**src/rtl/hazard_ctrl_unit.sv**
```systemverilog
`default_nettype none
// ============================================================================
//  Module   : hazard_ctrl_unit
//  Purpose  : Load-use stall, taken-branch flush and dmem-wait freeze control
//             for the ID-stage control mux. Optional perf counters are built
//             when HAZARD_PERF_CNT_EN is defined.
//  Revision : 1.0  initial release
// ============================================================================
module hazard_ctrl_unit #(
    parameter int FLUSH_CYCLES   = 2,
    parameter int FREEZE_TIMEOUT = 64
) (
    input  logic        clk,
    input  logic        rst,
    input  logic [4:0]  id_rs1,
    input  logic [4:0]  id_rs2,
    input  logic        id_uses_rs2,
    input  logic [4:0]  id_ex_rd,
    input  logic        id_ex_MemRead,
    input  logic        ex_branch_taken,
    input  logic        dmem_busy,
    output logic        ctrl_sgnl_sel,
    output logic        pc_write,
    output logic        if_id_write,
    output logic        if_id_flush,
    output logic        pipe_freeze,
    output logic        freeze_timeout,
    output logic [1:0]  hz_state,
    output logic [15:0] stall_cnt,
    output logic [15:0] flush_cnt
);

    localparam logic [1:0] ST_RUN   = 2'b00;
    localparam logic [1:0] ST_FLUSH = 2'b01;

    localparam logic [2:0] C_FLUSH_RELOAD = 3'(FLUSH_CYCLES - 1);
    localparam logic [7:0] C_BUSY_LIMIT   = 8'(FREEZE_TIMEOUT - 1);

    logic [1:0] r_st;
    logic [2:0] r_fcnt;
    logic [7:0] r_bcnt;
    logic       r_timeout;

    logic       w_load_use;
    logic       w_flush_case;

    // x0 is hard-wired zero, so a load targeting it can never create a hazard.
    assign w_load_use = id_ex_MemRead && (id_ex_rd != 5'd0) &&
                        ((id_ex_rd == id_rs1) || (id_uses_rs2 && (id_ex_rd == id_rs2)));

    assign w_flush_case = !dmem_busy && (ex_branch_taken || (r_st == ST_FLUSH));

    assign hz_state       = r_st;
    assign freeze_timeout = r_timeout;

    always_comb begin
        ctrl_sgnl_sel = 1'b1;
        pc_write      = 1'b1;
        if_id_write   = 1'b1;
        if_id_flush   = 1'b0;
        pipe_freeze   = 1'b0;
        if (rst) begin
            ctrl_sgnl_sel = 1'b0;
            pc_write      = 1'b0;
            if_id_write   = 1'b0;
            if_id_flush   = 1'b1;
        end else if (dmem_busy) begin
            pipe_freeze   = 1'b1;
            pc_write      = 1'b0;
            if_id_write   = 1'b0;
        end else if (w_flush_case) begin
            ctrl_sgnl_sel = 1'b0;
            if_id_flush   = 1'b1;
        end else if (w_load_use) begin
            ctrl_sgnl_sel = 1'b0;
            pc_write      = 1'b0;
            if_id_write   = 1'b0;
        end
    end

    always_ff @(posedge clk or posedge rst) begin
        if (rst) begin
            r_st      <= ST_RUN;
            r_fcnt    <= 3'd0;
            r_bcnt    <= 8'd0;
            r_timeout <= 1'b0;
        end else if (dmem_busy) begin
            // Freeze: flush window is held; only the watchdog advances.
            if (r_bcnt != 8'hFF) begin
                r_bcnt <= r_bcnt + 8'd1;
            end
            if (r_bcnt == C_BUSY_LIMIT) begin
                r_timeout <= 1'b1;
            end
        end else begin
            r_bcnt <= 8'd0;
            if (ex_branch_taken) begin
                if (FLUSH_CYCLES > 1) begin
                    r_st   <= ST_FLUSH;
                    r_fcnt <= C_FLUSH_RELOAD;
                end
            end else if (r_st == ST_FLUSH) begin
                r_fcnt <= r_fcnt - 3'd1;
                if (r_fcnt == 3'd1) begin
                    r_st <= ST_RUN;
                end
            end
        end
    end

`ifdef HAZARD_PERF_CNT_EN
    logic        w_stall_case;
    logic [15:0] r_stall_cnt;
    logic [15:0] r_flush_cnt;

    assign w_stall_case = !dmem_busy && !w_flush_case && w_load_use;

    always_ff @(posedge clk or posedge rst) begin
        if (rst) begin
            r_stall_cnt <= 16'h0000;
            r_flush_cnt <= 16'h0000;
        end else begin
            if (w_stall_case) begin
                r_stall_cnt <= r_stall_cnt + 16'd1;
            end
            if (w_flush_case) begin
                r_flush_cnt <= r_flush_cnt + 16'd1;
            end
        end
    end

    assign stall_cnt = r_stall_cnt;
    assign flush_cnt = r_flush_cnt;
`else
    assign stall_cnt = 16'h0000;
    assign flush_cnt = 16'h0000;
`endif

endmodule
`default_nettype wire

```
**config.mk**
```make
export PLATFORM = ihp-sg13g2
export DESIGN_NAME = hazard_ctrl_unit
export DESIGN_NICKNAME = d
export VERILOG_FILES = /design/src/rtl/hazard_ctrl_unit.sv
export SDC_FILE = /design/constraint.sdc
export NUM_CORES = 1
export LEC_CHECK = 0
export BUFFER_PORTS_ARGS = -buffer_cell sg13g2_buf_2
export CAP_MARGIN = 15
export CORE_MARGIN = 22
export CORE_UTILIZATION = 35
export DETAILED_ROUTE_END_ITERATION = 10
export PLACE_DENSITY = 0.65
export SYNTH_ARGS = -nofsm -noshare
export SYNTH_HDL_FRONTEND = slang
export SYNTH_SLANG_ARGS = --single-unit
export TNS_END_PERCENT = 1
```
**constraint.sdc**
```tcl
create_clock -name clk -period 3 [get_ports clk]
set_input_delay 0.3 -clock clk [delete_from_list [all_inputs] [get_ports clk]]
set_output_delay 0.3 -clock clk [all_outputs]
set_load 0.005 [all_outputs]
```
==> metrics.yaml, run 1 <==
postCtsHoldBufs: 0
unrepaired_setup_endpoints_after_global_routing: "false"
logic_depth_of_the_worst_register_to_register_path: 5
port_buffers: 27
pin_count_of_the_biggest_net_entering_global_routing: 9
layout.cells.non_filler: 153
vias: 753
timing.hold.worst.start: "dmem_busy"
cts-root-to-sink-buffers: 2
hold_path_class: "in -> reg"
groute.layer.metal4.usage_pct: 0
final_nets: 175
die-height_um: 111.5
clock_tree_from_tritoncts: "done"
setup_viol_count_final: 0
dieWidth_um: 111.5
floorplan.initialDensity_pct: 36.93
grtUsagemetal3_pct: 6.132
relSlewSlack_pct: 89.60
cpLargestDelayFamily: "simple AND/OR/NAND/NOR gates"
syn_to_final_growth_pct: 17.41
metal2_usage_pct: 11.19
avgSynthCellArea_um2: 13.07
drt_wl_total_mm: 3.598
gp_routability_congestion: 0.5616
slew_violations: 0
end_kind: "primary output"
peakVddDrop_mv: 2.032
synthesis.area_um2: 1595
synth_seq_area_share_pct: 39.93
layout_worst_path_cycle_share_pct: 46.11
avgViaCountPerCell: 4.922
floorplan.tapcells: 0
fmaxAchievable_ghz: 0.7230
antenna_found_initial: 0
max_cap_violations: 0
ys.warnings.count: 1
firstDrtPassIters: 4
critical_path_class: "in -> out"
regArea_um2: 636.9
ant_nets: 0
worst-r2r-setup-slack_ns: 1.91
peak_per_stage_delay_on_the_critical_path_ns: 0.17
ant_cells: 0
post_drt_wl_per_cell_um: 23.52
hold-path-cell-count: 3
core-area_um2: 4318
timing.setup.tns_ns: 0
timing.critical_path.required_ns: 2.70
numCtsBuffers: 3
n_fill_cell: 274
ctsHtreeMaxLevel: 1
cells_along_the_critical_path: "buf_2, xor2_1, nor4_1, nand3_1, a21oi_1, a21oi_1, buf_2"
sinks_on_the_clock_net: 13
worstSkewPairLatency_ns: 0.17
cellLeakagePower_uw: 0.1576
multi_input_area_um2: 653.2
status: "finished, final reports clean"
mapped_cells: 122
slowest_stage: "sg13g2_nor4_1"
power.density_nw_per_um2: 223.2
dr.first_iter.drc_count: 72
route.detailed.drc: 0
post-dp-hpwl_mm: 3.191
top_level_ports: 61
crit_path_max_fanout: 3
cts_post_setup_buffers_inserted: 0
overflow: 0
regToRegEndpoint: "r_bcnt[1]"
timing.critical_path.arrival_ns: 1.08
die_area_um2: 12430
yosys.area.top_type: "sg13g2_dfrbpq_1"
final_hold_viol_count: 0
cts-root-buf: "sg13g2_buf_2"
worstSetupStartpointType: "primary input"
grt_usage_pct: 4.164
postCtsResizedCells: 0
gr-max-usage-layer: "Metal2"
crit_buf_inv: 2
first_pass_grt_wire_length_mm: 5.515
dp.cells: 149
worst_pin_slew_ns: 0.2607
drv_fanout: 0
via_count_of_the_first_global_routing_pass: 812
crit-reg2reg-launch: "r_bcnt[1]"
ys_ff_latch: 13
yosysTopAreaCellShare_pct: 39.93
drive_gt1_share_pct: 20.26
min_to: "r_bcnt[2]"
finalCriticalPeriod_ns: 1.383
rows: 17
distinct_cells_synth: 21
clk_pin_slew_ns: 0.07
synth.area.top_cells: "sg13g2_dfrbpq_1 (40%), sg13g2_buf_1 (16%), sg13g2_xor2_1 (7.3%)"
skew_ns: 0.0007449
## per-stage QoR
step	utilization [%]	total power (uW)	hold slack [ns]	setup WS, ns	cell area (um2)
floorplan	-	340.2	0.2699	1.784	1827
global placement	42.61	362.6	0.2934	1.656	1840
detailed placement	42.61	364.7	0.2977	1.613	1840
CTS	43.36	417.8	0.2919	1.606	1872
global route	43.36	439.8	0.2924	1.503	1872
finish	43.36	418.0	0.2992	1.617	1872
## cell type report
cell class,count,share of cell area (%)
clock buffer,3,1.453
clock inverter,1,0.2907
inverter,8,2.326
multi-input combinational,65,34.88
sequential,13,34.01
tie,33,12.79
timing repair buffer,30,14.24
## cells in the mapped netlist
master,instances
sg13g2_o21ai_1,11
sg13g2_nand2_1,8
sg13g2_nand4_1,1
sg13g2_nand3b_1,1
sg13g2_or2_1,1
sg13g2_nand3_1,2
sg13g2_nand2b_1,1
sg13g2_a21oi_1,10
sg13g2_dfrbpq_1,13
sg13g2_and3_1,1
sg13g2_or4_1,1
sg13g2_xnor2_1,3
sg13g2_tielo,1
sg13g2_inv_1,8
sg13g2_and2_1,3
sg13g2_nor3_1,5
sg13g2_buf_1,35
sg13g2_nor4_1,3
sg13g2_and4_2,1
sg13g2_xor2_1,8
sg13g2_nor2_1,5
## placed cells by master (no fill, tap or decap)
cell type,instances
sg13g2_a21oi_1,10
sg13g2_and2_1,3
sg13g2_and3_1,1
sg13g2_and4_2,1
sg13g2_buf_1,3
sg13g2_buf_2,30
sg13g2_dfrbpq_1,13
sg13g2_inv_1,9
sg13g2_nand2_1,8
sg13g2_nand2b_1,1
sg13g2_nand3_1,2
sg13g2_nand3b_1,1
sg13g2_nand4_1,1
sg13g2_nor2_1,5
sg13g2_nor3_1,5
sg13g2_nor4_1,3
sg13g2_o21ai_1,11
sg13g2_or2_1,1
sg13g2_or4_1,1
sg13g2_tielo,33
sg13g2_xnor2_1,3
sg13g2_xor2_1,8
## per-layer routing
layer | vias to the layer above | routed length, um
Metal1 | 407 | -
Metal2 | 332 | 2110
Metal3 | 14 | 1431
Metal4 | 0 | 56
Metal5 | - | 0
## worst register-to-register path, stage delays in order (launching register included)
cell             delay (ns)
sg13g2_dfrbpq_1        0.24
sg13g2_and4_2          0.22
sg13g2_nand4_1         0.26
sg13g2_nand2_1         0.10
sg13g2_xor2_1          0.12
sg13g2_nor2_1          0.04
## worst max path at each step
stage                startpoint     endpoint  slack [ns]  depth (start not counted)
global placement    id_ex_rd[0]  if_id_write        1.66                          7
finish              id_ex_rd[0]  if_id_write        1.62                          7
floorplan           id_ex_rd[0]     pc_write        1.78                          6
detailed placement  id_ex_rd[0]  if_id_write        1.61                          7
global route        id_ex_rd[0]     pc_write        1.50                          7
CTS                 id_ex_rd[0]  if_id_write        1.61                          7
## sequential cells by signal, summed over array words and instances, names as in the netlist
signal / cells
r_bcnt: 8
freeze_timeout: 1
hz_state: 1
r_fcnt: 3
## report_power, final
| group | internal, uW | total, uW | switching [uW] |
|---|---|---|---|
| Combinational | 33.7 | 75.6 | 41.9 |
| Sequential | 270 | 287 | 16.4 |
| Clock | 21.1 | 55.8 | 34.5 |
| Total | 325 | 418 | 92.8 |
## cell families after synthesis
logic type                Yosys count  share of synthesized area (%)
buffers and inverters              43                          18.66
and+or+nand+nor                    33                          19.00
AOI/OAI and AO/OA                  21                          11.95
DFF                                13                          39.93
xor gates and xnor gates           11                          10.01
other                               1                         0.4551
(Power assumes the default switching activity.)
==> inputs of run 2 (changes only) <==
--- a/config.mk
+++ b/config.mk
@@ -10,7 +10,7 @@
 export CORE_MARGIN = 22
 export CORE_UTILIZATION = 35
 export DETAILED_ROUTE_END_ITERATION = 10
-export PLACE_DENSITY = 0.65
+export PLACE_DENSITY = 0.68
 export SYNTH_ARGS = -nofsm -noshare
 export SYNTH_HDL_FRONTEND = slang
 export SYNTH_SLANG_ARGS = --single-unit
==> constraint.sdc (replaced) <==
create_clock -name clk -period 1.12 [get_ports clk]
set_input_delay 0.112 -clock clk [delete_from_list [all_inputs] [get_ports clk]]
set_output_delay 0.112 -clock clk [all_outputs]
set_load 0.005 [all_outputs]
==> run 2 against run 1 <==
  * Core utilization is 0.29 points higher
  * Routed wire length rose by 2.2%
  * Largest power group unchanged
  * Sequential share of layout area decreased by 0.13 points
  * Clock power increased to 2.8 times the previous value
  * Register-to-register slack got worse by 1.8 ns
  * Total power grew to 2.7 times the previous value
  * Cell count rose by 0.65%
  * Worst setup slack got worse by 1.5 ns
==> metrics.yaml, run 2 (synthesis results as in run 1) <==
die_area_um2: 12430  # unchanged
gp_routability_congestion: 0.5179  # was 0.5616
cts-root-to-sink-buffers: 2  # unchanged
via_count_of_the_first_global_routing_pass: 782  # was 812
core-area_um2: 4318  # unchanged
crit_buf_inv: 2  # unchanged
crit_path_max_fanout: 3  # unchanged
clock_tree_from_tritoncts: "done"  # unchanged
design_power_total_uw: 1125  # was 418.0 uW
largest_reg_flops: 8  # unchanged
first_pass_grt_wire_length_mm: 5.522  # was 5.515 mm
floorplan.initialDensity_pct: 36.93  # unchanged
route.detailed.drc: 0  # unchanged
fmaxAchievable_ghz: 0.9868
power.density_nw_per_um2: 596.9  # was 223.2 nW/um2
clk_pin_slew_ns: 0.08  # was 0.07 ns
layout_worst_path_cycle_share_pct: 90.48
setup_viol_count_final: 0  # unchanged
switching_share_pct: 22.53  # was 22.20%
status: "finished, final reports clean"  # unchanged
hold_path_class: "in -> reg"  # unchanged
end_kind: "primary output"  # unchanged
slew_violations: 0  # unchanged
antenna_found_initial: 0  # unchanged
ctsHtreeMaxLevel: 1  # unchanged
rows: 17  # unchanged
critical_path_class: "in -> out"  # unchanged
cellLeakagePower_uw: 0.1555  # was 0.1576 uW
relSlewSlack_pct: 93.20  # was 89.60%
max_cap_violations: 0  # unchanged
pin_count_of_the_biggest_net_entering_global_routing: 9  # unchanged
cts_post_setup_buffers_inserted: 0  # unchanged
worstSetupStartpointType: "primary input"  # unchanged
fin_hold_ws_ns: 0.1147  # was 0.2992 ns
ant_cells: 0  # unchanged
skew_ns: 0.0007883  # was 0.0007449 ns
floorplan.tapcells: 0  # unchanged
drt_wl_total_mm: 3.677  # was 3.598 mm
grt_usage_pct: 4.206  # was 4.164%
vias: 738  # was 753
layout_top_registers: "r_bcnt: 8 flops, r_fcnt: 3 flops"  # unchanged
peak_per_stage_delay_on_the_critical_path_ns: 0.16  # was 0.17 ns
drv_fanout: 0  # unchanged
fin_util_pct: 43.66  # was 43.36%
port_buffers: 27  # unchanged
timing.critical_path.arrival_ns: 0.90  # was 1.08 ns
syn_to_final_growth_pct: 18.20  # was 17.41%
post_drt_wl_per_cell_um: 23.88  # was 23.52 um
slowest_stage: "sg13g2_nor4_1"  # unchanged
avgViaCountPerCell: 4.792  # was 4.922
die-height_um: 111.5  # unchanged
dp.cells: 150  # was 149
timing.critical_path.required_ns: 1.01  # was 2.70 ns
post-dp-hpwl_mm: 3.212  # was 3.191 mm
timing.setup.tns_ns: 0  # unchanged
firstDrtPassIters: 4  # unchanged
power_frac_comb_pct: 18.3  # was 18.1%
cts-root-buf: "sg13g2_buf_2"  # unchanged
layout.cells.most_common: "sg13g2_tielo"  # unchanged
final_nets: 176  # was 175
numCtsBuffers: 3  # unchanged
unrepaired_setup_endpoints_after_global_routing: "false"  # unchanged
layout.cells.non_filler: 154  # was 153
register_name_with_the_most_flops: "r_bcnt"  # unchanged
dieWidth_um: 111.5  # unchanged
top_level_ports: 61  # unchanged
dr.first_iter.drc_count: 49  # was 72
ant_nets: 0  # unchanged
drive_gt1_share_pct: 22.08  # was 20.26%
worst_pin_slew_ns: 0.1704  # was 0.2607 ns
final_cell_mix: "sg13g2_tielo (33), sg13g2_buf_2 (31), sg13g2_dfrbpq_1 (12), sg13g2_o21ai_1 (11), sg13g2_a21oi_1 (10)"  # was sg13g2_tielo (33), sg13g2_buf_2 (30), sg13g2_dfrbpq_1 (13), sg13g2_o21ai_1 (11), sg13g2_a21oi_1 (10)
p_switching_uw: 253.5  # was 92.80 uW
cpLargestDelayFamily: "simple AND/OR/NAND/NOR gates"  # unchanged
overflow: 0  # unchanged
clock_network_power_share_pct: 13.8  # was 13.3%
p_int_uw: 871.6  # was 325.0 uW
final_hold_viol_count: 0  # unchanged
cells_along_the_critical_path: "buf_2, xor2_1, nor4_1, nand3_1, a21oi_1, a21oi_1, buf_2"  # unchanged
worstSkewPairLatency_ns: 0.18  # was 0.17 ns
finalCriticalPeriod_ns: 1.013
peakVddDrop_mv: 6.957  # was 2.032 mV
sinks_on_the_clock_net: 13  # unchanged
seqPwrFrac_pct: 68.0  # was 68.6%
[run 2: cell count changes in the layout (fill, tap and decap cells not counted), sizes merged]
cell  previous run  this run
buf             33        34
[run 2: stage by stage]
step           cell area, um2  worst slack [ns]
6_report                 1885            0.1066
5_1_grt                  1885          0.002133
4_1_cts                  1882           0.08735
3_5_place_dp             1849            0.1156
3_3_place_gp             1849            0.1113
2_1_floorplan            1827            0.1806
[run 2: path summary, 6_finish.rpt]
| check | from | end | slack, ns | cells after the start |
|---|---|---|---|---|
| worst max-delay path | id_ex_rd[0] | pc_write | 0.11 | 7 |
| worst min-delay path | ex_branch_taken | hz_state[0] | 0.11 | 3 |
| worst max register to register | r_bcnt[0] | freeze_timeout | 0.12 | 5 |
| worst min register to register | r_fcnt[2] | r_fcnt[2] | 0.31 | 1 |
| max in group asynchronous | rst | r_bcnt[5] | 0.55 | 4 |
| min in group asynchronous | rst | r_bcnt[1] | 0.37 | 3 |
[run 2: routing by layer]
metal	part of all wire (%)	wire, um	track usage (%)	up-vias
Metal5	0	0	0	-
Metal4	0.76	28	0	0
Metal3	39	1446	6.074	10
Metal2	60	2202	11.46	319
Metal1	-	-	-	409
[run 2: worst reg2reg max path: stages, from the launching register on]
cell             delay [ns]
sg13g2_dfrbpq_1        0.24
sg13g2_and4_2          0.20
sg13g2_and2_2          0.14
sg13g2_nand2_1         0.09
sg13g2_nor4_1          0.12
sg13g2_or2_1           0.10
[run 2: repair_timing]
item / CTS / global route
gates resized for setup: 0 / 2
hold buffers: 0 / 0
setup endpoints to repair: 0 / 2
[run 2: cell type report]
type | instances | area, um2
Clock buffer | 3 | 27.22
Clock inverter | 1 | 5.443
Fill cell | 284 | 2433
Inverter | 8 | 43.55
Multi-Input combinational cell | 65 | 655.0
Sequential cell | 13 | 638.7
Tie cell | 33 | 239.5
Timing Repair Buffer | 31 | 275.8
[run 2: power by group through the flow]
stage	combinational [uW]	clock (uW)	sequential [uW]
2_1_floorplan	143	0	768
3_3_place_gp	197	0	777
3_5_place_dp	202	0	777
4_1_cts	202	160	764
5_1_grt	233	175	772
6_report	206	155	765
==> inputs of run 3 (changes only) <==
--- a/config.mk
+++ b/config.mk
@@ -10,7 +10,7 @@
 export CORE_MARGIN = 22
 export CORE_UTILIZATION = 35
 export DETAILED_ROUTE_END_ITERATION = 10
-export PLACE_DENSITY = 0.68
+export PLACE_DENSITY_LB_ADDON = 0.08
 export SYNTH_ARGS = -nofsm -noshare
 export SYNTH_HDL_FRONTEND = slang
 export SYNTH_SLANG_ARGS = --single-unit
==> run 3 against run 2 <==
  * First-iteration DRC count down 22%
  * Routed wire length decreased by 1.4%
  * Cell area increased by 0.29%
  * Clock skew up 0.0042 ns
  * Via count down 2.6%
  * Maximum frequency is 0.48% lower
  * Register-to-register slack got worse by 0.02 ns
  * Hold slack gained 0.013 ns
  * Critical path type is now reg -> reg
==> metrics.yaml, run 3 (synthesis results as in run 1) <==
relSlewSlack_pct: 93.08  # was 93.20%
p_switching_uw: 244.9  # was 253.5 uW
route.detailed.drc: 0  # unchanged
floorplan.initialDensity_pct: 36.93  # unchanged
worstSkewPairLatency_ns: 0.17  # was 0.18 ns
switching_share_pct: 21.90  # was 22.53%
floorplan.tapcells: 0  # unchanged
ctsHtreeMaxLevel: 1  # unchanged
power.density_nw_per_um2: 591.4  # was 596.9 nW/um2
largest_reg_flops: 8  # unchanged
power_frac_comb_pct: 18.1  # was 18.3%
syn_to_final_growth_pct: 18.54  # was 18.20%
final.setup.worst_slack_ns: 0.1018  # was 0.1066 ns
timing.critical_path.required_ns: 1.18  # was 1.01 ns
clk_pin_slew_ns: 0.07  # was 0.08 ns
end_kind: "flop"  # was primary output
peakVddDrop_mv: 3.227  # was 6.957 mV
rows: 17  # unchanged
unrepaired_setup_endpoints_after_global_routing: "false"  # unchanged
cells_along_the_critical_path: "and4_2, and2_1, nand2_1, nor4_1, or2_1"  # was buf_2, xor2_1, nor4_1, nand3_1, a21oi_1, a21oi_1, buf_2
layout_top_registers: "r_bcnt: 8 flops, r_fcnt: 3 flops"  # unchanged
peak_per_stage_delay_on_the_critical_path_ns: 0.22  # was 0.16 ns
core-area_um2: 4318  # unchanged
regToRegEndpoint: "freeze_timeout"  # unchanged
die-height_um: 111.5  # unchanged
antenna_found_initial: 0  # unchanged
timing.setup.tns_ns: 0  # unchanged
p_int_uw: 873.1  # was 871.6 uW
first_pass_grt_wire_length_mm: 5.241  # was 5.522 mm
slew_violations: 0  # unchanged
hold-path-cell-count: 3  # unchanged
ant_nets: 0  # unchanged
clock_network_power_share_pct: 13.3  # was 13.8%
final_hold_viol_count: 0  # unchanged
drv_fanout: 0  # unchanged
top_level_ports: 61  # unchanged
finalCriticalPeriod_ns: 1.018  # was 1.013 ns
vias: 719  # was 738
cpLargestDelayFamily: "simple AND/OR/NAND/NOR gates"  # unchanged
sinks_on_the_clock_net: 13  # unchanged
final_cell_area_um2: 1891  # was 1885 um2
crit-reg2reg-launch: "r_bcnt[2]"  # was r_bcnt[0]
final_cell_mix: "sg13g2_tielo (33), sg13g2_buf_2 (30), sg13g2_o21ai_1 (11), sg13g2_dfrbpq_1 (11), sg13g2_a21oi_1 (10)"  # was sg13g2_tielo (33), sg13g2_buf_2 (31), sg13g2_dfrbpq_1 (12), sg13g2_o21ai_1 (11), sg13g2_a21oi_1 (10)
clock_tree_from_tritoncts: "done"  # unchanged
via_count_of_the_first_global_routing_pass: 748  # was 782
grt_usage_pct: 4.047  # was 4.206%
dr.first_iter.drc_count: 38  # was 49
firstDrtPassIters: 4  # unchanged
die_area_um2: 12430  # unchanged
design_power_total_uw: 1118  # was 1125 uW
critical_path_class: "reg -> reg"  # was in -> out
post_drt_wl_per_cell_um: 23.40  # was 23.88 um
min_to: "hz_state[0]"  # unchanged
crit_path_max_fanout: 5  # was 3
timing.critical_path.arrival_ns: 1.08  # was 0.90 ns
setup_viol_count_final: 0  # unchanged
max_cap_violations: 0  # unchanged
worst_pin_slew_ns: 0.1736  # was 0.1704 ns
postCtsHoldBufs: 0  # unchanged
drt_wl_total_mm: 3.627  # was 3.677 mm
skew_ns: 0.005030  # was 0.0007883 ns
hold_path_class: "in -> reg"  # unchanged
layout.cells.most_common: "sg13g2_tielo"  # unchanged
pin_count_of_the_biggest_net_entering_global_routing: 9  # unchanged
cts-root-to-sink-buffers: 2  # unchanged
placed_cell_area_um2: 1854  # was 1849 um2
ant_cells: 0  # unchanged
port_buffers: 27  # unchanged
drive_gt1_share_pct: 21.29  # was 22.08%
worstSetupStartpointType: "flop"  # was primary input
gp_routability_congestion: 0.5687  # was 0.5179
fmaxAchievable_ghz: 0.9821  # was 0.9868 GHz
status: "finished, final reports clean"  # unchanged
cts-root-buf: "sg13g2_buf_2"  # unchanged
logic_depth_of_the_worst_register_to_register_path: 5  # unchanged
worst-r2r-setup-slack_ns: 0.10  # was 0.12 ns
fin_util_pct: 43.78  # was 43.66%
register_name_with_the_most_flops: "r_bcnt"  # unchanged
final_nets: 177  # was 176
dp_worst_setup_slack_ns: 0.1132  # was 0.1156 ns
cellLeakagePower_uw: 0.1560  # was 0.1555 uW
overflow: 0  # unchanged
crit_buf_inv: 0  # was 2
slowest_stage: "sg13g2_dfrbpq_1"  # was sg13g2_nor4_1
numCtsBuffers: 3  # unchanged
dieWidth_um: 111.5  # unchanged
seqPwrFrac_pct: 68.6  # was 68.0%
timing.hold.worst.start: "ex_branch_taken"  # unchanged
layout_worst_path_cycle_share_pct: 90.92  # was 90.48%
avgViaCountPerCell: 4.639  # was 4.792
post-dp-hpwl_mm: 3.153  # was 3.212 mm
run 3: power by group through the flow:
stage                     combinational [uW]  clock (uW)  sequential (uW)
after floorplan                          143           0              768
after global placement                   197           0              781
after detailed placement                 198           0              781
after CTS                                198         156              768
after global routing                     230         168              775
final                                    202         149              767
run 3: per-stage QoR:
step                cells  hold slack, ns
finish                155          0.1275
global route          155          0.1141
CTS                   155          0.1159
detailed placement    151          0.2877
global placement      151          0.2979
floorplan             154          0.2076
run 3: worst reg2reg max path, stage delays in order (launching register included):
cell and delay (ns):
sg13g2_dfrbpq_1 0.22, sg13g2_and4_2 0.21, sg13g2_and2_1 0.15, sg13g2_nand2_1 0.11, sg13g2_nor4_1 0.13, sg13g2_or2_1 0.10
run 3: final cells by class:
| class | instances | area (um2) |
|---|---|---|
| Inverter | 8 | 43.55 |
| Clock inverter | 1 | 5.443 |
| Sequential cell | 13 | 640.5 |
| Timing Repair Buffer | 32 | 281.2 |
| Clock buffer | 3 | 27.22 |
| Tie cell | 33 | 239.5 |
| Multi-Input combinational cell | 65 | 653.2 |
| Fill cell | 281 | 2428 |
run 3: what timing repair did:
item / in CTS / in global routing
setup endpoints to repair: 0 / 1
gates resized for setup: 0 / 2
setup buffers: 0 / 0
endpoints found under the hold margin: 0 / 0
run 3: worst max path at each step:
| stage | from | depth (start not counted) | to |
|---|---|---|---|
| floorplan | r_bcnt[1] | 5 | r_bcnt[1] |
| global placement | r_bcnt[1] | 5 | freeze_timeout |
| detailed placement | id_ex_rd[0] | 7 | pc_write |
| CTS | r_bcnt[1] | 5 | r_bcnt[7] |
| global route | r_bcnt[2] | 5 | freeze_timeout |
| finish | r_bcnt[2] | 5 | freeze_timeout |
run 3: per-layer routing:
metal   vias to the layer above  track usage (%)  routed length, um  part of all wire [%]
Metal4                        0                0                 12                  0.33
Metal1                      410                -                  -                     -
Metal2                      305            11.23               2178                    60
Metal3                        4            5.696               1436                    40
Metal5                        -                0                  0                     0
